==> config.mk <==
export PLATFORM = asap7
export DESIGN_NAME = sw_input_conditioner
export DESIGN_NICKNAME = d
export VERILOG_FILES = /design/src/rtl/sw_cond_pkg.sv /design/src/rtl/sw_debounce_channel.sv /design/src/rtl/sw_input_conditioner.sv
export SDC_FILE = /design/constraint.sdc
export NUM_CORES = 1
export LEC_CHECK = 0
export ABC_CLOCK_PERIOD_IN_PS = 1220
export BUFFER_PORTS_ARGS = -buffer_cell BUFx2_ASAP7_75t_R
export CAP_MARGIN = 10
export CORE_MARGIN = 1.5
export CORE_UTILIZATION = 65
export CORNER = WC
export CTS_CLUSTER_DIAMETER = 30
export DETAILED_ROUTE_END_ITERATION = 7
export PLACE_DENSITY = 0.81
export SLEW_MARGIN = 20
export SYNTH_ARGS = -nofsm -noshare
export SYNTH_HDL_FRONTEND = slang
export SYNTH_SLANG_ARGS = --single-unit
==> constraint.sdc <==
# times in ps, capacitances in fF
create_clock -name CLK -period 1220 [get_ports CLK]
set_input_delay 122 -clock CLK [delete_from_list [all_inputs] [get_ports CLK]]
set_output_delay 122 -clock CLK [all_outputs]
set_load 5 [all_outputs]
==> src/rtl/sw_cond_pkg.sv <==
// Shared constants and helpers for the slide-switch input conditioner.
package sw_cond_pkg;

    // 10 ms hold time at a 100 MHz system clock.
    localparam int unsigned DEFAULT_DEBOUNCE_100MHZ = 32'd1_000_000;

    // Short hold time so benches finish quickly.
    localparam int unsigned SIM_DEBOUNCE = 32'd8;

    // Ceiling log2, never less than 1 so a counter always has a bit.
    function automatic int unsigned clog2(input int unsigned value);
        int unsigned r;
        r = 32'd0;
        while ((64'd1 << r) < 64'(value)) begin
            r = r + 32'd1;
        end
        if (r == 32'd0) begin
            r = 32'd1;
        end
        return r;
    endfunction

endpackage

==> src/rtl/sw_debounce_channel.sv <==
// One switch channel: synchroniser chain, hold counter, stable level and
// registered rise/fall strobes. The pre-register strobe values are exported
// so the top level can update its own registers on the same edge.
module sw_debounce_channel
    import sw_cond_pkg::*;
#(
    parameter int unsigned SYNC_STAGES     = 32'd2,
    parameter int unsigned DEBOUNCE_CYCLES = DEFAULT_DEBOUNCE_100MHZ
) (
    input  logic clk,
    input  logic rst_n,
    input  logic sw_in,
    output logic stable,
    output logic rise_next,
    output logic fall_next,
    output logic rise,
    output logic fall
);

    localparam int unsigned CNT_W = clog2(DEBOUNCE_CYCLES);
    localparam logic [CNT_W-1:0] CNT_MAX  = CNT_W'(DEBOUNCE_CYCLES - 32'd1);
    localparam logic [CNT_W-1:0] CNT_ONE  = CNT_W'(32'd1);
    localparam logic [CNT_W-1:0] CNT_ZERO = CNT_W'(32'd0);

    logic [SYNC_STAGES-1:0] sync_q, sync_d;
    logic [CNT_W-1:0]       cnt_q, cnt_d;
    logic                   stable_q, stable_d;
    logic                   prev_q, prev_d;
    logic                   rise_q, rise_d;
    logic                   fall_q, fall_d;
    logic                   s_sync;

    assign s_sync = sync_q[SYNC_STAGES-1];

    // Next-state: shift the synchroniser, run the hold counter, derive strobes.
    always_comb begin
        sync_d   = {sync_q[SYNC_STAGES-2:0], sw_in};
        cnt_d    = CNT_ZERO;
        stable_d = stable_q;
        prev_d   = stable_q;
        if (s_sync != stable_q) begin
            if (cnt_q == CNT_MAX) begin
                stable_d = s_sync;
                cnt_d    = CNT_ZERO;
            end else begin
                cnt_d = cnt_q + CNT_ONE;
            end
        end else begin
            // Any return to the accepted level restarts qualification.
            cnt_d = CNT_ZERO;
        end
        // Edge detect on the stable level, one cycle behind its update.
        rise_d = stable_q & ~prev_q;
        fall_d = ~stable_q & prev_q;
    end

    // Channel state registers; everything clears on reset.
    always_ff @(posedge clk or negedge rst_n) begin
        if (!rst_n) begin
            sync_q   <= {SYNC_STAGES{1'b0}};
            cnt_q    <= CNT_ZERO;
            stable_q <= 1'b0;
            prev_q   <= 1'b0;
            rise_q   <= 1'b0;
            fall_q   <= 1'b0;
        end else begin
            sync_q   <= sync_d;
            cnt_q    <= cnt_d;
            stable_q <= stable_d;
            prev_q   <= prev_d;
            rise_q   <= rise_d;
            fall_q   <= fall_d;
        end
    end

    assign stable    = stable_q;
    assign rise_next = rise_d;
    assign fall_next = fall_d;
    assign rise      = rise_q;
    assign fall      = fall_q;

endmodule

==> src/rtl/sw_input_conditioner.sv <==
// Board switch front end: NUM_SW independent debounce channels plus the
// per-channel toggle latches and a combined any-change strobe.
module sw_input_conditioner
    import sw_cond_pkg::*;
#(
    parameter int unsigned NUM_SW          = 32'd4,
    parameter int unsigned SYNC_STAGES     = 32'd2,
    parameter int unsigned DEBOUNCE_CYCLES = DEFAULT_DEBOUNCE_100MHZ
) (
    input  logic              CLK,
    input  logic              RESET,
    input  logic [NUM_SW-1:0] SW,
    input  logic              TOGGLE_CLR,
    output logic [NUM_SW-1:0] SW_STABLE,
    output logic [NUM_SW-1:0] SW_RISE,
    output logic [NUM_SW-1:0] SW_FALL,
    output logic [NUM_SW-1:0] TOGGLE,
    output logic              SW_CHANGED
);

    logic [NUM_SW-1:0] rise_next_s;
    logic [NUM_SW-1:0] fall_next_s;
    logic [NUM_SW-1:0] toggle_q, toggle_d;
    logic              changed_q, changed_d;

    for (genvar gi = 0; gi < NUM_SW; gi++) begin : g_chan
        sw_debounce_channel #(
            .SYNC_STAGES     (SYNC_STAGES),
            .DEBOUNCE_CYCLES (DEBOUNCE_CYCLES)
        ) u_chan (
            .clk       (CLK),
            .rst_n     (RESET),
            .sw_in     (SW[gi]),
            .stable    (SW_STABLE[gi]),
            .rise_next (rise_next_s[gi]),
            .fall_next (fall_next_s[gi]),
            .rise      (SW_RISE[gi]),
            .fall      (SW_FALL[gi])
        );
    end

    // Toggle on each rise (clear wins) and merge all strobes into one pulse.
    always_comb begin
        toggle_d  = toggle_q;
        changed_d = |(rise_next_s | fall_next_s);
        if (TOGGLE_CLR) begin
            toggle_d = {NUM_SW{1'b0}};
        end else begin
            toggle_d = toggle_q ^ rise_next_s;
        end
    end

    // Toggle latches and change strobe, aligned with the channel strobes.
    always_ff @(posedge CLK or negedge RESET) begin
        if (!RESET) begin
            toggle_q  <= {NUM_SW{1'b0}};
            changed_q <= 1'b0;
        end else begin
            toggle_q  <= toggle_d;
            changed_q <= changed_d;
        end
    end

    assign TOGGLE     = toggle_q;
    assign SW_CHANGED = changed_q;

endmodule

==> asap7_excerpts/config.mk <==
# Excerpt of asap7/config.mk
# The design's config.mk overrides what is set with ?=.
export DONT_USE_CELLS          = *x1p*_ASAP7* *xp*_ASAP7*
export DONT_USE_CELLS          += SDF* ICG*
export IO_PLACER_H             ?= M4
export IO_PLACER_V             ?= M5
export PLACE_DENSITY ?= 0.60
export MIN_ROUTING_LAYER       ?= M2
export MIN_CLK_ROUTING_LAYER   ?= M4
export MAX_ROUTING_LAYER       ?= M7
==> asap7_excerpts/tech.lef <==
# Excerpt of asap7/lef/asap7_tech_1x_201209.lef
LAYER M2
  TYPE ROUTING ;
  DIRECTION HORIZONTAL ;
  WIDTH 0.018 ;
  PITCH 0.045 0.036 ;
END M2
LAYER M3
  TYPE ROUTING ;
  DIRECTION VERTICAL ;
  PITCH 0.036 ;
  WIDTH 0.018 ;
END M3
LAYER M4
  TYPE ROUTING ;
  DIRECTION HORIZONTAL ;
  PITCH 0.048 ;
  WIDTH 0.024 ;
END M4
LAYER M5
  TYPE ROUTING ;
  DIRECTION VERTICAL ;
  PITCH 0.048 ;
  WIDTH 0.024 ;
END M5
LAYER M6
  TYPE ROUTING ;
  DIRECTION HORIZONTAL ;
  PITCH 0.064 ;
  WIDTH 0.032 ;
END M6
LAYER M7
  TYPE ROUTING ;
  DIRECTION VERTICAL ;
  PITCH 0.064 ;
  WIDTH 0.032 ;
  TYPE ROUTING ;
  DIRECTION VERTICAL ;
END M7
# Excerpt of asap7/lef/asap7sc7p5t_28_R_1x_220121a.lef
SITE asap7sc7p5t
  CLASS CORE ;
  SIZE 0.054 BY 0.270 ;
END asap7sc7p5t
==> asap7_excerpts/setRC.tcl <==
# Excerpt of asap7/setRC.tcl
# kohm/um and fF/um, for estimates until the routed wires are extracted.
set_layer_rc -layer M2 -resistance 4.62311E-02 -capacitance 1.84542E-01
set_layer_rc -layer M3 -resistance 3.63251E-02 -capacitance 1.53955E-01
set_layer_rc -layer M4 -resistance 2.03083E-02 -capacitance 1.89434E-01
set_layer_rc -layer M5 -resistance 1.93005E-02 -capacitance 1.71593E-01
set_layer_rc -layer M6 -resistance 1.18619E-02 -capacitance 1.76146E-01
set_layer_rc -layer M7 -resistance 1.25311E-02 -capacitance 1.47030E-01
set_wire_rc -signal -resistance 3.23151E-02 -capacitance 1.73323E-01
set_wire_rc -clock -resistance 5.13971E-02 -capacitance 1.44549E-01
==> asap7_excerpts/cells.lib <==
/* Parts of the Liberty data used for synthesis and timing (excerpt, values as in the source). It
   holds, for a selection of cell families, the type with the most instances after synthesis of run
   1. It also covers part of the worst setup path after synthesis of run 1. Delay tables are given
   for some arcs of that path. Of an arc's conditions, only those that set its delay on the path are
   kept. All files have the units and conditions of the first. Everything else is left out. */
/* asap7/lib/NLDM/asap7sc7p5t_INVBUF_RVT_SS_nldm_220122.lib.gz */
library (asap7sc7p5t_INVBUF_RVT_SS_nldm_211120) {
  delay_model : table_lookup;
  capacitive_load_unit (1,ff);
  leakage_power_unit : "1pW";
  time_unit : "1ps";
  voltage_unit : "1V";
  nom_temperature : 100;
  nom_voltage : 0.63;
  operating_conditions (PVT_0P63V_100C) {
    process : 1;
    temperature : 100;
    voltage : 0.63;
  }
  lu_table_template (delay_template_7x7_x1) {
    variable_1 : input_net_transition;
    variable_2 : total_output_net_capacitance;
  }
  cell (BUFx3_ASAP7_75t_R) {
    area : 0.08748;
    pin (Y) {
      direction : output;
      function : "A";
      timing () {
        related_pin : "A";
        timing_sense : positive_unate;
        timing_type : combinational;
        cell_fall (delay_template_7x7_x1) {
          index_1 ("5, 10, 20, 40, 80, 160, 320");
          index_2 ("1.44, 2.88, 5.76, 11.52, 23.04, 46.08, 92.16");
          values ( \
            "24.8193, 28.1881, 33.8516, 43.8214, 62.7618, 100.097, 174.548", \
            "26.432, 29.8185, 35.4588, 45.4512, 64.3912, 101.754, 176.216", \
            "30.0864, 33.4763, 39.1304, 49.1311, 68.0859, 105.434, 179.877", \
            "37.0392, 40.4033, 46.0787, 56.0753, 74.8951, 112.239, 186.67", \
            "47.6339, 51.3206, 57.2445, 67.4644, 86.3942, 123.388, 197.774", \
            "61.529, 65.5229, 72.0153, 82.5057, 101.724, 138.992, 212.794", \
            "79.2514, 83.8899, 91.0093, 102.165, 121.673, 158.937, 233.361" \
          );
        }
      }
    }
    pin (A) {
      direction : input;
      capacitance : 0.587707;
      rise_capacitance : 0.587656;
      fall_capacitance : 0.587707;
    }
  }
  cell (INVx1_ASAP7_75t_R) {
    area : 0.04374;
    leakage_power () {
      value : 707.158;
    }
    pin (Y) {
      direction : output;
      function : "!A";
    }
    pin (A) {
      direction : input;
      capacitance : 0.578766;
      rise_capacitance : 0.578766;
      fall_capacitance : 0.578112;
    }
  }
}
/* asap7/lib/NLDM/asap7sc7p5t_SEQ_RVT_SS_nldm_220123.lib */
library (asap7sc7p5t_SEQ_RVT_SS_nldm_220123) {
  cell (DFFASRHQNx1_ASAP7_75t_R) {
    area : 0.37908;
    leakage_power () {
      value : 4004.39;
    }
    pin (QN) {
      direction : output;
      function : "IQN";
    }
    pin (CLK) {
      direction : input;
      capacitance : 0.433982;
      rise_capacitance : 0.433982;
      fall_capacitance : 0.433396;
    }
    pin (D) {
      direction : input;
      capacitance : 0.527811;
      rise_capacitance : 0.527811;
      fall_capacitance : 0.521693;
    }
    pin (RESETN) {
      direction : input;
      capacitance : 0.704025;
      rise_capacitance : 0.704025;
      fall_capacitance : 0.701066;
    }
    pin (SETN) {
      direction : input;
      capacitance : 1.02641;
      rise_capacitance : 1.02641;
      fall_capacitance : 1.0259;
    }
    ff (IQN,IQNN) {
      clear : "!SETN";
      clocked_on : "CLK";
      next_state : "!D";
      preset : "!RESETN";
    }
  }
}
/* asap7/lib/NLDM/asap7sc7p5t_SIMPLE_RVT_SS_nldm_211120.lib.gz */
library (asap7sc7p5t_SIMPLE_RVT_SS_nldm_211120) {
  lu_table_template (delay_template_7x7_x1) {
    variable_1 : input_net_transition;
    variable_2 : total_output_net_capacitance;
  }
  cell (AND3x1_ASAP7_75t_R) {
    area : 0.08748;
    leakage_power () {
      value : 1507.8;
    }
    pin (Y) {
      direction : output;
      function : "(A * B * C)";
    }
    pin (A) {
      direction : input;
      capacitance : 0.548668;
      rise_capacitance : 0.547046;
      fall_capacitance : 0.548668;
    }
    pin (B) {
      direction : input;
      capacitance : 0.511133;
      rise_capacitance : 0.511133;
      fall_capacitance : 0.501984;
    }
    pin (C) {
      direction : input;
      capacitance : 0.510343;
      rise_capacitance : 0.510343;
      fall_capacitance : 0.499426;
    }
  }
  cell (NAND2x1_ASAP7_75t_R) {
    area : 0.08748;
    leakage_power () {
      value : 1019.9;
    }
    pin (Y) {
      direction : output;
      function : "(!A) + (!B)";
    }
    pin (A) {
      direction : input;
      capacitance : 0.924899;
      rise_capacitance : 0.924899;
      fall_capacitance : 0.89242;
    }
    pin (B) {
      direction : input;
      capacitance : 0.924444;
      rise_capacitance : 0.924352;
      fall_capacitance : 0.924444;
    }
  }
  cell (OR3x1_ASAP7_75t_R) {
    area : 0.08748;
    leakage_power () {
      value : 1201.74;
    }
    pin (Y) {
      direction : output;
      function : "(A) + (B) + (C)";
    }
    pin (A) {
      direction : input;
      capacitance : 0.549179;
      rise_capacitance : 0.549179;
      fall_capacitance : 0.548439;
    }
    pin (B) {
      direction : input;
      capacitance : 0.510903;
      rise_capacitance : 0.504309;
      fall_capacitance : 0.510903;
    }
    pin (C) {
      direction : input;
      capacitance : 0.511424;
      rise_capacitance : 0.50249;
      fall_capacitance : 0.511424;
    }
  }
  cell (OR4x1_ASAP7_75t_R) {
    area : 0.10206;
    pin (Y) {
      direction : output;
      function : "(A) + (B) + (C) + (D)";
      timing () {
        related_pin : "D";
        timing_sense : positive_unate;
        timing_type : combinational;
        cell_fall (delay_template_7x7_x1) {
          index_1 ("5, 10, 20, 40, 80, 160, 320");
          index_2 ("0.72, 1.44, 2.88, 5.76, 11.52, 23.04, 46.08");
          values ( \
            "56.8821, 63.1783, 73.3117, 90.016, 119.582, 175.923, 287.422", \
            "57.9101, 64.2198, 74.318, 91.0416, 120.609, 176.954, 288.462", \
            "59.705, 66.0229, 76.118, 92.8381, 122.403, 178.752, 290.258", \
            "62.8918, 69.2171, 79.3043, 96.0238, 125.631, 181.93, 293.455", \
            "68.3739, 74.7798, 84.9038, 101.72, 131.353, 187.615, 299.114", \
            "75.2236, 81.9544, 92.5313, 109.861, 140.027, 196.596, 308.073", \
            "85.4376, 92.6479, 103.887, 121.816, 152.666, 209.758, 321.758" \
          );
        }
      }
    }
    pin (A) {
      direction : input;
      capacitance : 0.553988;
      rise_capacitance : 0.553988;
      fall_capacitance : 0.55117;
    }
    pin (B) {
      direction : input;
      capacitance : 0.50988;
      rise_capacitance : 0.503481;
      fall_capacitance : 0.50988;
    }
    pin (C) {
      direction : input;
      capacitance : 0.505853;
      rise_capacitance : 0.497947;
      fall_capacitance : 0.505853;
    }
    pin (D) {
      direction : input;
      capacitance : 0.524946;
      rise_capacitance : 0.515291;
      fall_capacitance : 0.524946;
    }
  }
  cell (XOR2x2_ASAP7_75t_R) {
    area : 0.16038;
    pin (Y) {
      direction : output;
      function : "(A * !B) + (!A * B)";
      timing () {
        related_pin : "B";
        timing_sense : negative_unate;
        timing_type : combinational;
        when : "A";
        cell_rise (delay_template_7x7_x1) {
          index_1 ("5, 10, 20, 40, 80, 160, 320");
          index_2 ("1.44, 2.88, 5.76, 11.52, 23.04, 46.08, 92.16");
          values ( \
            "48.0497, 54.0224, 64.3337, 83.3886, 120.534, 194.388, 341.919", \
            "49.7618, 55.7399, 66.0487, 85.1053, 122.241, 196.098, 343.629", \
            "53.2917, 59.2748, 69.5745, 88.6406, 125.774, 199.636, 347.158", \
            "59.9333, 65.8999, 76.2168, 95.2754, 132.416, 206.286, 353.81", \
            "69.838, 75.7896, 86.1243, 105.15, 142.285, 216.159, 363.678", \
            "83.8464, 89.8655, 100.182, 119.226, 156.364, 230.307, 377.755", \
            "102.934, 108.948, 119.326, 138.453, 175.631, 249.431, 397.015" \
          );
        }
      }
    }
    pin (A) {
      direction : input;
      capacitance : 0.847255;
      rise_capacitance : 0.783507;
      fall_capacitance : 0.847255;
    }
    pin (B) {
      direction : input;
      capacitance : 0.901156;
      rise_capacitance : 0.901156;
      fall_capacitance : 0.893152;
    }
  }
}
# --- After elaboration in Yosys (flattened, before gate mapping) ---
# Cells that the tools add are included.
classes:
  add_sub_neg: 4
  n_eq_ne: 8
  n_mux: 9
  n_bitwise: 18
  reduce_logical: 5
ops:
  columns: ["op", "count"]
  rows:
  - ["20-bit 2-to-1 mux", 8]
  - ["20-bit by 1-bit adder with 20-bit output, second input constant", 4]
  - ["20-bit == test, second input constant", 4]
  - ["1-bit bitwise AND", 8]
  - ["1-bit inverter", 8]
  - ["2-bit AND reduction", 4]
  - ["4-bit 2-to-1 mux", 1]
  - ["1-bit inequality test", 4]
  - ["4-bit OR", 1]
  - ["4-bit OR reduction", 1]
  - ["4-bit bitwise XOR", 1]
word_totals:
  reg_bits: 109
  input_bits: 7
  output_inout_bits: 17

# --- Depth between registers and ports, before layout ---
# Gate-level depths: netlist of run 1.
depth:
  word_depth: 4
  depth_mapped: 7

# --- Cells and area by module ---
# Synthesis of run 1 repeated with hierarchy kept, for this count alone.
hier_totals:
  cells_unflattened: 521
  hier_area_um2: 81.750
modules_own_cells:
  columns: ["mod", "instances", "cells_per_inst", "area_per_inst_um2", "seq_area_each_um2"]
  rows:
  - ["sw_debounce_channel", 4, 125, 19.596, 9.856]
  - ["sw_input_conditioner", 1, 21, 3.368, 1.895]

# --- Least setup slack after synthesis of run 1 ---
# No wires, ideal clock.
synth_timing:
  kind: "reg-to-reg"
  from: "register g_chan[1].u_chan.cnt_q[0]"
  to: "register g_chan[1].u_chan.cnt_q[17]"
  setup_ps: 33.5
  t_arrival_ps: 473.7
  path_slack_ps: 712.7
  path_stages_with_launch: 8
  n_path_buf: 2
  synth_period_minus_slack_ps: 507.3
  path_cell_list: "DFFASRHQNx1 -> OR5x1 -> BUFx3 -> OR4x1 -> BUFx3 -> OR4x1 -> XOR2x2 -> AND2x4"
synth_via:
  elab_chain_cells: 3
  word_cells_on_any_way: 4
  classes_between: "add/sub: 1; eq/ne: 1; mux: 2"
synth_lines:
  columns: ["element", "line_no", "source"]
  rows:
  - ["start, declared", "sw_debounce_channel.sv:26", "logic [CNT_W-1:0] cnt_q, cnt_d;"]
  - ["start signal, assigned", "sw_debounce_channel.sv:68", "cnt_q <= cnt_d;"]
  - ["20-bit by 1-bit adder with 20-bit output or 20-bit == test (tied branches)", "sw_debounce_channel.sv:46, sw_debounce_channel.sv:42", null]
  - ["20-bit 2-to-1 mux *", "sw_debounce_channel.sv:42", "if (cnt_q == CNT_MAX) begin"]
  - ["20-bit 2-to-1 mux *", "sw_debounce_channel.sv:41", "if (s_sync != stable_q) begin"]
  - ["named net g_chan[1].u_chan.cnt_d[17]", "sw_debounce_channel.sv:26", null]
# Mark *: on every way through the listed nets, which the timed path passes. The rest lies on a longest branch.
# A chain may end at the register's enable or synchronous reset.

# --- Worst setup path in the final report of run 1 ---
# Same ends and word-level chain as after synthesis.

# --- The excerpt's cells in the synthesized netlist of run 1 ---
synth_cell_usage:
  columns: ["cell", "count", "area_um2"]
  rows:
  - ["DFFASRHQNx1", 109, 41.320]
  - ["AND3x1", 54, 4.724]
  - ["NAND2x1", 46, 4.024]
  - ["INVx1", 38, 1.662]
  - ["OR3x1", 27, 2.362]
  - ["OR4x1", 22, 2.245]
  - ["XOR2x2", 17, 2.726]
  - ["BUFx3", 4, 0.350]
  - ["types not in the excerpt (16)", 141, 13.895]
  - ["total", 458, 73.308]

# --- Cell delays on the worst setup path before layout of run 1 ---
# No wires, ideal clock.
synth_path_start:
  kind: "reg-to-reg"
  launch_clock_arrival_ps: 0.0
synth_path_arcs:
  columns: ["cell", "pins", "edges", "input_slew_ps", "fanout", "load_fF", "cell_delay_ps", "t_out_ps"]
  rows:
  - ["DFFASRHQNx1", "CLK->QN", "rise->fall", 0.0, 5, 3.19, 104.2, 104.2]
  - ["OR5x1", "E->Y", "fall->fall", 63.0, 1, 0.59, 78.5, 182.7]
  - ["BUFx3", "A->Y", "fall->fall", 24.8, 9, 5.78, 40.8, 223.5]
  - ["OR4x1", "B->Y", "fall->fall", 26.6, 1, 0.59, 56.4, 279.9]
  - ["BUFx3", "A->Y", "fall->fall", 21.4, 8, 4.87, 37.8, 317.8]
  - ["OR4x1", "D->Y", "fall->fall", 23.6, 3, 2.27, 72.4, 390.2]
  - ["XOR2x2", "B->Y", "fall->rise", 38.8, 1, 0.91, 57.3, 447.5]
  - ["AND2x4", "B->Y", "rise->rise", 17.3, 1, 0.53, 26.2, 473.7]
synth_path_end:
  t_arrival_ps: 473.7
  required_ps: 1186.5
  path_slack_ps: 712.7

==> reports/qor.log, run 1 <==
INFO  route          drt_iter0_markers=144
INFO  critical_path  sort_of_element_at_the_end_of_the_critical_path=flop
INFO  floorplanning  initial_core_util=67.5%
INFO  yosys          syn_area_per_cell=0.160um^2
INFO  outcome        run_status=finished, final reports clean
INFO  final_layout   postLayoutCoreUtil=76.2%
INFO  yosys          asyncSetResetFlopFracSynth=100%
INFO  timing         final_max_slew_viol_count=0
INFO  job            max-cap-violations=0
INFO  critical_path  cp_common_cell=OR4x1
INFO  route          routed_wl=1060um
INFO  route          detail_route.wirelength.m2=379um
INFO  clocking       tritoncts_clock_tree=built
INFO  final_layout   drive_gt1_share=20.4%
INFO  route          dr_total_vias=4430
INFO  critical_path  timing_worst_setup_path_type=flop to flop
INFO  placed_design  number_of_instances_in_the_placed_design=641
INFO  timing         fin_hold_ws=20.5ps
INFO  floorplanning  dieArea=185um^2
INFO  timing         tns=0ps
INFO  final_layout   antenna_diode_count=0
INFO  final_layout   fillerInstances=547
INFO  route          wl_m4=93um
INFO  global_route   grt_pass1_wl=1800um
INFO  clocking       clockRootBuffer=BUFx2
INFO  critical_path  cp-start-kind=flop
INFO  global_route   globalRouteTotalUtil=7.29%
INFO  critical_path  cp_num_buf_inv=0
INFO  timing         timing.final.hold_violations=0
INFO  route          dr.pass1.iters=3
INFO  yosys          netlist_instances=458
INFO  critical_path  cpPeakStageDelay=131ps
INFO  yosys          netlist_area=73.3um^2
INFO  timing         layout_worst_path_cycle_share=45.2%
INFO  final_layout   fin_cells=663
INFO  floorplanning  std_cell_rows=38
INFO  hold_path      worstHoldPathType=input pin to flop
INFO  power          total_leakage_power=0.780uW
INFO  timing         setup_viol_count_final=0
INFO  final_layout   syn2layout_area_growth=12.9%
INFO  yosys          synth.top_cell.area_share=56.4%
INFO  placed_design  hpwlAfterDp=746um
INFO  yosys          ys.flop_type=DFFASRHQNx1
INFO  placed_design  gp_routability_congestion=0.537
INFO  timing         timing.max_slew.rel_slack=34.6%
INFO  power          netSwitchingPower=32.7uW
INFO  power          ir_drop=1210uV
INFO  timing         worstMarginPinSlew=209ps
INFO  floorplanning  floorplan.die.width=13.6um
INFO  power          switching_share=32.3%
INFO  floorplanning  chipHeight=13.6um
INFO  global_route   overflow=0
INFO  yosys          synth.top_cells.by_count=DFFASRHQNx1 (109), AND3x1 (54), NAND2x1 (46)
INFO  final_layout   multi_input_comb_area=28.4um^2
INFO  yosys          synth.yosys.seq_area_share=56.4%
INFO  route          m3_length=555um
INFO  yosys          postSynthRegisterBits=109
INFO  clocking       tritoncts_num_sinks=109
INFO  clocking       clk_transition_reported_paths=79ps
INFO  route          ant_nets=0
INFO  yosys          synth_area_leader_cell=DFFASRHQNx1
INFO  power          power_report.internal_total=67.7uW
INFO  power          sequentialPowerShare=49.0%
INFO  critical_path  crit_family=simple AND/OR/NAND/NOR gates
INFO  final_layout   seq_area=41.3um^2
INFO  critical_path  timing.critical_path.slowest_stage_cell=DFFASRHQNx1
INFO  timing         max_freq=1.81GHz
INFO  clocking       h-tree-depth=3
INFO  floorplanning  core=109um^2
INFO  floorplanning  io_pins=24
INFO  power          p_comb_share=8.2%
INFO  route          vias_per_cell=6.68
INFO  timing         timing.final.crit_period=551ps
INFO  critical_path  worst-endpoint-required=1306ps
INFO  clocking       cts-buffers-inserted=9
INFO  route          avgRoutedWirePerCell=1.59um
INFO  yosys          synth.top_cells.by_area=DFFASRHQNx1 (56%), AND3x1 (6.4%), NAND2x1 (5.5%), XOR2x2 (3.7%), OR3x1 (3.2%)
INFO  placed_design  placed_cell_area=80.2um^2
INFO  final_layout   design.final.nets=589
INFO  timing         grt_setup_unrepaired=false
INFO  placed_design  buffers_on_ports=23
INFO  final_layout   finalInstanceArea=82.8um^2
INFO  timing         fin_skew=13.4ps
INFO  clocking       clk-insertion-delay-late=111ps
INFO  yosys          ys_types=24
INFO  critical_path  crit_arrival=637ps
INFO  route          drc=0
INFO  power          power_density=1220nW/um^2
INFO  power          power_frac_clock=42.8%
INFO  global_route   grt_pass1_vias=4028
INFO  critical_path  cp_cell_sequence=OR5x1 > OR4x1 > OR4x1 > XOR2x2 > AND2x4
INFO  yosys          synth_most_common_cell=DFFASRHQNx1
INFO  yosys          synth_warnings=1
INFO  clocking       ctsLongestPathBuffers=2
INFO  critical_path  crit_fanout=9
INFO  global_route   grt_start_max_net_pins=56
-- per-stage QoR --
stage | setup WS (ps) | power, uW
detailed placement | 686 | 58.7
finish | 669 | 101
global placement | 692 | 58.6
CTS | 669 | 101
global route | 657 | 105
floorplan | 713 | 56.4
-- metal layers --
| metal | share of wire [%] | vias to the layer above | global-route usage, % |
|---|---|---|---|
| M1 | - | 1660 | - |
| M5 | 2.6 | 0 | 1.73 |
| M2 | 36 | 2464 | 16.2 |
| M4 | 8.8 | 31 | 2.53 |
| M7 | 0 | - | 0 |
| M6 | 0 | 0 | 0 |
| M3 | 53 | 275 | 15.2 |
-- worst register-to-register path, stage by stage (launching register included) --
cell         delay (ps)
DFFASRHQNx1         131
OR5x1               123
OR4x1               105
OR4x1                83
XOR2x2               59
AND2x4               27
-- power by group through the flow --
stage               clock, uW  combinational [uW]  sequential (uW)
finish                   43.3                8.32             49.6
global route             46.0                8.93             49.7
global placement            0                7.47             51.1
CTS                      43.6                7.72             49.5
floorplan                   0                5.41             51.0
detailed placement          0                7.52             51.2
-- layout make-up --
| cell class | instances | share of cell area (%) |
|---|---|---|
| tie cells | 109 | 5.76 |
| inverters | 38 | 2.01 |
| clock buffers | 13 | 1.71 |
| clock inverters | 3 | 0.352 |
| repair buffers | 30 | 3.29 |
| multi-input cells | 285 | 34.3 |
| flip-flops and latches | 109 | 49.9 |
| well taps | 76 | 2.68 |
-- state kept, by name (all words and copies together), names as in the netlist --
register              count
SW_CHANGED                1
TOGGLE                    4
g_chan.u_chan.rise        4
g_chan.u_chan.cnt_q      80
g_chan.u_chan.sync_q      8
g_chan.u_chan.stable      4
g_chan.u_chan.prev_q      4
g_chan.u_chan.fall        4
-- cells by family after synthesis --
family	Yosys count	synth area share, %
flops	109	56.4
simple gates	232	28.9
compound gates	28	4.36
xor+xnor	25	5.51
other cells	1	0.0597
buf+inv	63	4.83
-- worst paths after layout --
path | start | to | slack (ps) | cells after the start
setup / recovery | g_chan[1].u_chan.cnt_q[0] | g_chan[1].u_chan.cnt_q[17] | 669 | 5
hold / removal | SW[0] | g_chan[0].u_chan.sync_q[0] | 20 | 2
setup reg to reg | g_chan[1].u_chan.cnt_q[0] | g_chan[1].u_chan.cnt_q[17] | 669 | 5
hold reg to reg | g_chan[1].u_chan.sync_q[0] | g_chan[1].u_chan.sync_q[1] | 62 | 1
max in group asynchronous | RESET | g_chan[0].u_chan.cnt_q[1] | 955 | 4
min in group asynchronous | RESET | g_chan[1].u_chan.cnt_q[9] | 31 | 1
-- timing repair --
| action | 4_1_cts | 5_1_grt |
|---|---|---|
| setup buffers | 0 | 0 |
| resized for setup | 0 | 0 |
| hold buffers | 4 | 0 |
| endpoints found under the hold margin | 4 | 0 |
-- cell usage in the layout (no fill, tap or decap), types with 6 or more instances in the layout --
cell type	n
DFFASRHQNx1	109
TIEHIx1	109
AND3x1	54
NAND2x1	46
INVx1	38
BUFx2	35
OR3x1	27
AND2x2	24
OR4x1	22
OAI21x1	18
NOR2x1	18
OR2x2	17
XOR2x2	17
AND4x1	11
OR5x1	8
XNOR2x2	6
Note: power is estimated with default switching activity, not from simulation.
==> run 2, diff against run 1 <==
--- a/config.mk
+++ b/config.mk
@@ -5,15 +5,15 @@
 export SDC_FILE = /design/constraint.sdc
 export NUM_CORES = 1
 export LEC_CHECK = 0
-export ABC_CLOCK_PERIOD_IN_PS = 1220
+export ABC_CLOCK_PERIOD_IN_PS = 505
 export BUFFER_PORTS_ARGS = -buffer_cell BUFx2_ASAP7_75t_R
 export CAP_MARGIN = 10
 export CORE_MARGIN = 1.5
-export CORE_UTILIZATION = 65
+export CORE_UTILIZATION = 55
 export CORNER = WC
 export CTS_CLUSTER_DIAMETER = 30
 export DETAILED_ROUTE_END_ITERATION = 7
-export PLACE_DENSITY = 0.81
+export PLACE_DENSITY = 0.73
 export SLEW_MARGIN = 20
 export SYNTH_ARGS = -nofsm -noshare
 export SYNTH_HDL_FRONTEND = slang
==> constraint.sdc (replaced) <==
# times in ps, capacitances in fF
create_clock -name CLK -period 505 [get_ports CLK]
set_input_delay 50.5 -clock CLK [delete_from_list [all_inputs] [get_ports CLK]]
set_output_delay 50.5 -clock CLK [all_outputs]
set_load 5 [all_outputs]
==> reports/qor.log, run 2 (synthesized netlist as in run 1, its figures left out) <==
INFO  critical_path  timing_worst_setup_path_type=flop to flop
INFO  power          power_report.internal_total=155uW
INFO  critical_path  crit_family=simple AND/OR/NAND/NOR gates
INFO  power          ir_drop=1450uV
INFO  clocking       clockRootBuffer=BUFx4
INFO  clocking       tritoncts_clock_tree=built
INFO  clocking       ctsLongestPathBuffers=2
INFO  power          netSwitchingPower=83.1uW
INFO  power          sequentialPowerShare=49.6%
INFO  clocking       ctsResizeCount=0
INFO  route          dr_total_vias=4490
INFO  timing         timing.max_slew.rel_slack=31.2%
INFO  route          m3_length=574um
INFO  timing         max_freq=2.09GHz
INFO  critical_path  crit_arrival=549ps
INFO  timing         timing.final.crit_period=479ps
INFO  placed_design  post_place_setup_slack=36.4ps
INFO  timing         layout_setup_ws=26.0ps
INFO  floorplanning  initial_core_util=56.2%
INFO  final_layout   antenna_diode_count=0
INFO  critical_path  timing.critical_path.slowest_stage_cell=DFFASRHQNx1
INFO  route          dr.pass1.iters=3
INFO  route          ant_nets=0
INFO  clocking       clk_transition_reported_paths=47ps
INFO  outcome        run_status=finished, final reports clean
INFO  timing         final_max_slew_viol_count=0
INFO  final_layout   biggestRegsByFlops=g_chan.u_chan.cnt_q x80, g_chan.u_chan.sync_q x8
INFO  clocking       tritoncts_num_sinks=109
INFO  power          switching_share=34.8%
INFO  critical_path  worst_r2r_endpoint=g_chan[2].u_chan.cnt_q[16]
INFO  global_route   globalRouteTotalUtil=6.50%
INFO  floorplanning  io_pins=24
INFO  placed_design  gp_routability_congestion=0.532
INFO  floorplanning  dieArea=212um^2
INFO  route          drc=0
INFO  floorplanning  std_cell_rows=42
INFO  floorplanning  core=130um^2
INFO  route          wl_m4=72um
INFO  timing         setup_viol_count_final=0
INFO  timing         worstMarginPinSlew=220ps
INFO  route          drt_iter0_markers=80
INFO  final_layout   finalInstanceArea=84.6um^2
INFO  floorplanning  chipHeight=14.5um
INFO  power          total_leakage_power=0.801uW
INFO  final_layout   final_cell_mix=DFFASRHQNx1 (109), TIEHIx1 (109), BUFx2 (57), AND3x1 (54), NAND2x1 (46)
INFO  critical_path  cp_common_cell=OR5x1
INFO  power          power_frac_clock=41.3%
INFO  critical_path  cpPeakStageDelay=111ps
INFO  timing         layout_worst_path_cycle_share=94.8%
INFO  power          power_density=2820nW/um^2
INFO  clocking       cts-buffers-inserted=9
INFO  clocking       cts_hold_repair.buffers=15
INFO  critical_path  cp-start-kind=flop
INFO  critical_path  cp_num_buf_inv=0
INFO  final_layout   postLayoutCoreUtil=64.9%
INFO  route          vias_per_cell=6.41
INFO  critical_path  crit-reg2reg-launch=g_chan[2].u_chan.cnt_q[3]
INFO  global_route   grt_pass1_wl=1830um
INFO  floorplanning  floorplan.die.width=14.5um
INFO  route          avgRoutedWirePerCell=1.54um
INFO  clocking       h-tree-depth=3
INFO  critical_path  worst-endpoint-required=575ps
INFO  timing         fin_skew=8.35ps
INFO  route          routed_wl=1080um
INFO  timing         grt_setup_unrepaired=false
INFO  placed_design  placed_cell_area=82.0um^2
INFO  power          p_comb_share=9.1%
INFO  critical_path  register_to_register_path_setup_slack=26ps
INFO  final_layout   syn2layout_area_growth=15.4%
INFO  job            max-cap-violations=0
INFO  final_layout   register_with_the_most_flip_flops=g_chan.u_chan.cnt_q
INFO  global_route   grt_start_max_net_pins=62
INFO  critical_path  cp_cell_sequence=OR5x1 > OR5x1 > OR2x2 > XOR2x2 > AND2x2
INFO  critical_path  crit_fanout=5
INFO  critical_path  worst_r2r_path_depth=5
INFO  global_route   grt_pass1_vias=4193
INFO  clocking       post-cts-setup-buffers=0
INFO  final_layout   design.final.nets=619
INFO  placed_design  hpwlAfterDp=767um
INFO  global_route   overflow=0
INFO  timing         tns=0ps
INFO  timing         timing.final.hold_violations=0
INFO  route          detail_route.wirelength.m2=408um
INFO  clocking       clk-insertion-delay-late=100ps
INFO  final_layout   largest_register_ffs=80
INFO  placed_design  buffers_on_ports=23
INFO  critical_path  sort_of_element_at_the_end_of_the_critical_path=flop
INFO  hold_path      worstHoldPathType=input pin to async pin
INFO  final_layout   drive_gt1_share=24.3%
## run 2: worst max-delay path by stage
stage	depth (start not counted)	from	slack, ps	to
2_1_floorplan	7	g_chan[1].u_chan.cnt_q[0]	0.3	g_chan[1].u_chan.cnt_q[17]
3_3_place_gp	5	g_chan[2].u_chan.cnt_q[3]	43	g_chan[2].u_chan.cnt_q[16]
3_5_place_dp	5	g_chan[2].u_chan.cnt_q[3]	36	g_chan[2].u_chan.cnt_q[16]
4_1_cts	5	g_chan[2].u_chan.cnt_q[3]	27	g_chan[2].u_chan.cnt_q[16]
5_1_grt	5	g_chan[2].u_chan.cnt_q[3]	16	g_chan[2].u_chan.cnt_q[16]
6_report	5	g_chan[2].u_chan.cnt_q[3]	26	g_chan[2].u_chan.cnt_q[16]
## run 2: worst reg2reg max path, delay by kind of cell (launching register included)
family,cells,stage delay (ps)
AND/OR/NAND/NOR,4,285
XOR/XNOR,1,55
flip-flops,1,111
## run 2: power by group through the flow
stage / sequential, uW / clock, uW / combinational [uW]
CTS: 118 / 100 / 21.5
finish: 118 / 98.5 / 21.6
detailed placement: 122 / 0 / 19.9
floorplan: 123 / 0 / 12.3
global route: 119 / 106 / 23.1
global placement: 122 / 0 / 19.7
## run 2: layout make-up
type / count / area [um^2]
timing repair buffer: 60 / 4.46
clock inverter: 7 / 0.612
fill: 689 / 45.8
tie: 109 / 4.77
multi-input combinational: 285 / 28.4
inverter: 38 / 1.66
tap: 84 / 2.45
clock buffer: 9 / 0.919
sequential: 109 / 41.3
## run 2: routing by layer
layer  share of wire, %  track usage, %
M3                   53            13.9
M6                    0               0
M4                  6.7            2.11
M7                    0               0
M5                  2.2            1.82
M2                   38            13.9
## run 2: metrics by stage
step | power, uW | std cells | hold slack [ps]
floorplan | 135 | 566 | 22.3
global placement | 142 | 670 | 57.3
detailed placement | 142 | 670 | 57.5
CTS | 240 | 701 | 11.5
global route | 248 | 701 | 6.67
finish | 238 | 701 | 7.59
==> run 3, diff against run 2 <==
--- a/config.mk
+++ b/config.mk
@@ -5,15 +5,16 @@
 export SDC_FILE = /design/constraint.sdc
 export NUM_CORES = 1
 export LEC_CHECK = 0
+export ABC_AREA = 1
 export ABC_CLOCK_PERIOD_IN_PS = 505
 export BUFFER_PORTS_ARGS = -buffer_cell BUFx2_ASAP7_75t_R
 export CAP_MARGIN = 10
 export CORE_MARGIN = 1.5
-export CORE_UTILIZATION = 55
+export CORE_UTILIZATION = 56
 export CORNER = WC
 export CTS_CLUSTER_DIAMETER = 30
 export DETAILED_ROUTE_END_ITERATION = 7
-export PLACE_DENSITY = 0.73
+export PLACE_DENSITY = 0.74
 export SLEW_MARGIN = 20
 export SYNTH_ARGS = -nofsm -noshare
 export SYNTH_HDL_FRONTEND = slang
==> reports/qor.log, run 3 <==
INFO  outcome        run_status=finished, final reports clean
INFO  final_layout   antenna_diode_count=0
INFO  final_layout   postLayoutCoreUtil=64.2%
INFO  timing         grt_setup_unrepaired=false
INFO  power          total_leakage_power=0.907uW
INFO  placed_design  buffers_on_ports=23
INFO  timing         tns=0ps
INFO  yosys          synth.top_cells.by_area=DFFASRHQNx1 (46%), NOR2x1 (10%), NAND2x1 (8.1%), INVx1 (4.3%), NAND3x1 (4.3%)
INFO  clocking       cts_hold_repair.buffers=14
INFO  clocking       ctsResizeCount=0
INFO  clocking       ctsLongestPathBuffers=2
INFO  route          dr_total_vias=5536
INFO  critical_path  crit_fanout=9
INFO  timing         timing.final.hold_violations=0
INFO  yosys          asyncSetResetFlopFracSynth=100%
INFO  global_route   overflow=0
INFO  power          ir_drop=1430uV
INFO  power          power.total=242uW
INFO  yosys          netlist_area=90.4um^2
INFO  critical_path  cp-start-kind=flop
INFO  clocking       tritoncts_num_sinks=109
INFO  critical_path  worst-endpoint-required=577ps
INFO  clocking       h-tree-depth=3
INFO  final_layout   finalInstanceArea=101um^2
INFO  timing         setup_viol_count_final=0
INFO  timing         timing.final.crit_period=401ps
INFO  floorplanning  std_cell_rows=46
INFO  final_layout   final_cell_mix=DFFASRHQNx1 (109), TIEHIx1 (109), NOR2x1 (107), INVx1 (89), NAND2x1 (84)
INFO  critical_path  crit_arrival=473ps
INFO  clocking       clk-insertion-delay-late=99ps
INFO  clocking       cts-buffers-inserted=9
INFO  clocking       clk_transition_reported_paths=45ps
INFO  yosys          syn_area_per_cell=0.141um^2
INFO  floorplanning  initial_core_util=57.4%
INFO  placed_design  gp_routability_congestion=0.522
INFO  route          vias_per_cell=6.31
INFO  floorplanning  io_pins=24
INFO  timing         timing.max_slew.rel_slack=27.4%
INFO  critical_path  crit-reg2reg-launch=g_chan[2].u_chan.cnt_q[0]
INFO  yosys          synth.top_cells.by_count=DFFASRHQNx1 (109), NOR2x1 (107), INVx1 (89)
INFO  route          drt_iter0_markers=151
INFO  critical_path  sort_of_element_at_the_end_of_the_critical_path=flop
INFO  route          routed_wl=1390um
INFO  final_layout   register_with_the_most_flip_flops=g_chan.u_chan.cnt_q
INFO  timing         max_freq=2.49GHz
INFO  floorplanning  dieArea=247um^2
INFO  critical_path  timing_worst_setup_path_type=flop to flop
INFO  final_layout   drive_gt1_share=16.9%
INFO  final_layout   fin_cells=878
INFO  final_layout   biggestRegsByFlops=g_chan.u_chan.cnt_q x80, g_chan.u_chan.sync_q x8
INFO  global_route   grt_start_max_net_pins=63
INFO  yosys          synth_most_common_cell=DFFASRHQNx1
INFO  placed_design  placed_cell_area=98.6um^2
INFO  floorplanning  floorplan.die.width=15.7um
INFO  final_layout   largest_register_ffs=80
INFO  yosys          synth.yosys.seq_area_share=45.7%
INFO  yosys          synth.top_cell.area_share=45.7%
INFO  yosys          synth_area_leader_cell=DFFASRHQNx1
INFO  final_layout   syn2layout_area_growth=12.0%
INFO  route          ant_nets=0
INFO  placed_design  hpwlAfterDp=1050um
INFO  final_layout   fillerInstances=849
INFO  timing         layout_worst_path_cycle_share=79.4%
INFO  floorplanning  core=158um^2
INFO  global_route   grt_pass1_wl=2380um
INFO  route          dr.pass1.iters=3
INFO  yosys          ys_types=29
INFO  hold_path      worstHoldPathType=input pin to flop
INFO  global_route   grt_pass1_vias=5304
INFO  route          avgRoutedWirePerCell=1.58um
INFO  global_route   globalRouteTotalUtil=7.22%
INFO  route          drc=0
INFO  yosys          netlist_instances=640
INFO  placed_design  number_of_instances_in_the_placed_design=849
INFO  clocking       tritoncts_clock_tree=built
INFO  yosys          ys.flop_type=DFFASRHQNx1
INFO  clocking       post-cts-setup-buffers=0
INFO  timing         worstMarginPinSlew=232ps
INFO  yosys          synth_warnings=1
INFO  power          power_density=2390nW/um^2
INFO  clocking       clockRootBuffer=BUFx4
INFO  critical_path  crit_startpoint=g_chan[2].u_chan.cnt_q[0]
INFO  timing         final_max_slew_viol_count=0
INFO  timing         fin_skew=8.26ps
INFO  job            max-cap-violations=0
INFO  yosys          postSynthRegisterBits=109
INFO  hold_path      worstHoldStart=TOGGLE_CLR
INFO  final_layout   design.final.nets=789
INFO  floorplanning  chipHeight=15.7um
## run 3: metrics by stage
step	hold WS, ps	worst slack, ps
2_1_floorplan	22.3	139
3_3_place_gp	57.4	120
3_5_place_dp	57.4	114
4_1_cts	13.0	108
5_1_grt	10.9	91.3
6_report	15.9	104
## run 3: final cells by class
cell class / count / area (um^2) / share of cell area, %
timing repair buffer: 39 / 3.02 / 2.98
multi-input combinational: 414 / 43.2 / 42.7
tie: 109 / 4.77 / 4.71
tap: 92 / 2.68 / 2.65
clock inverter: 3 / 0.248 / 0.245
sequential: 109 / 41.3 / 40.8
inverter: 100 / 4.62 / 4.57
clock buffer: 12 / 1.34 / 1.32
## run 3: per-layer routing
metal / vias up / track usage (%) / wire length [um]
M7: - / 0 / 0
M6: 0 / 0 / 0
M1: 2160 / - / -
M2: 3144 / 16.2 / 532
M5: 0 / 1.22 / 16
M4: 18 / 2.19 / 100
M3: 214 / 15.3 / 741
## run 3: kinds of logic after synthesis
| kind of cell | count (synthesis) | synth area share, % |
|---|---|---|
| XOR/XNOR | 10 | 1.77 |
| buffers and inverters | 116 | 6.40 |
| AO/OA/AOI/OAI | 86 | 9.81 |
| other | 1 | 0.0484 |
| flip-flops | 109 | 45.7 |
| AND/OR/NAND/NOR | 318 | 36.3 |
## run 3: path summary, 6_finish.rpt
check                                        endpoint  slack, ps  depth (start not counted)
max                        g_chan[2].u_chan.cnt_q[12]        104                          6
min in group asynchronous  g_chan[2].u_chan.cnt_q[18]         16                          2
max in group asynchronous   g_chan[1].u_chan.cnt_q[3]        334                          3
min                                         TOGGLE[3]         16                          4
max reg2reg                g_chan[2].u_chan.cnt_q[12]        104                          6
min reg2reg                g_chan[2].u_chan.sync_q[1]         63                          1
## run 3: critical path, stage by stage (launching register included)
cell	delay, ps
DFFASRHQNx1	115
NOR2x1	46
NAND2x2	38
NOR3x1	76
INVx1	38
AO21x1	43
NOR2x1	16
## run 3: report_power, final
part           total (uW)  switching [uW]  internal (uW)
clock                 103            63.1           39.4
combinational        21.5            15.1           5.67
sequential            118            2.18            116
total                 242            80.4            161
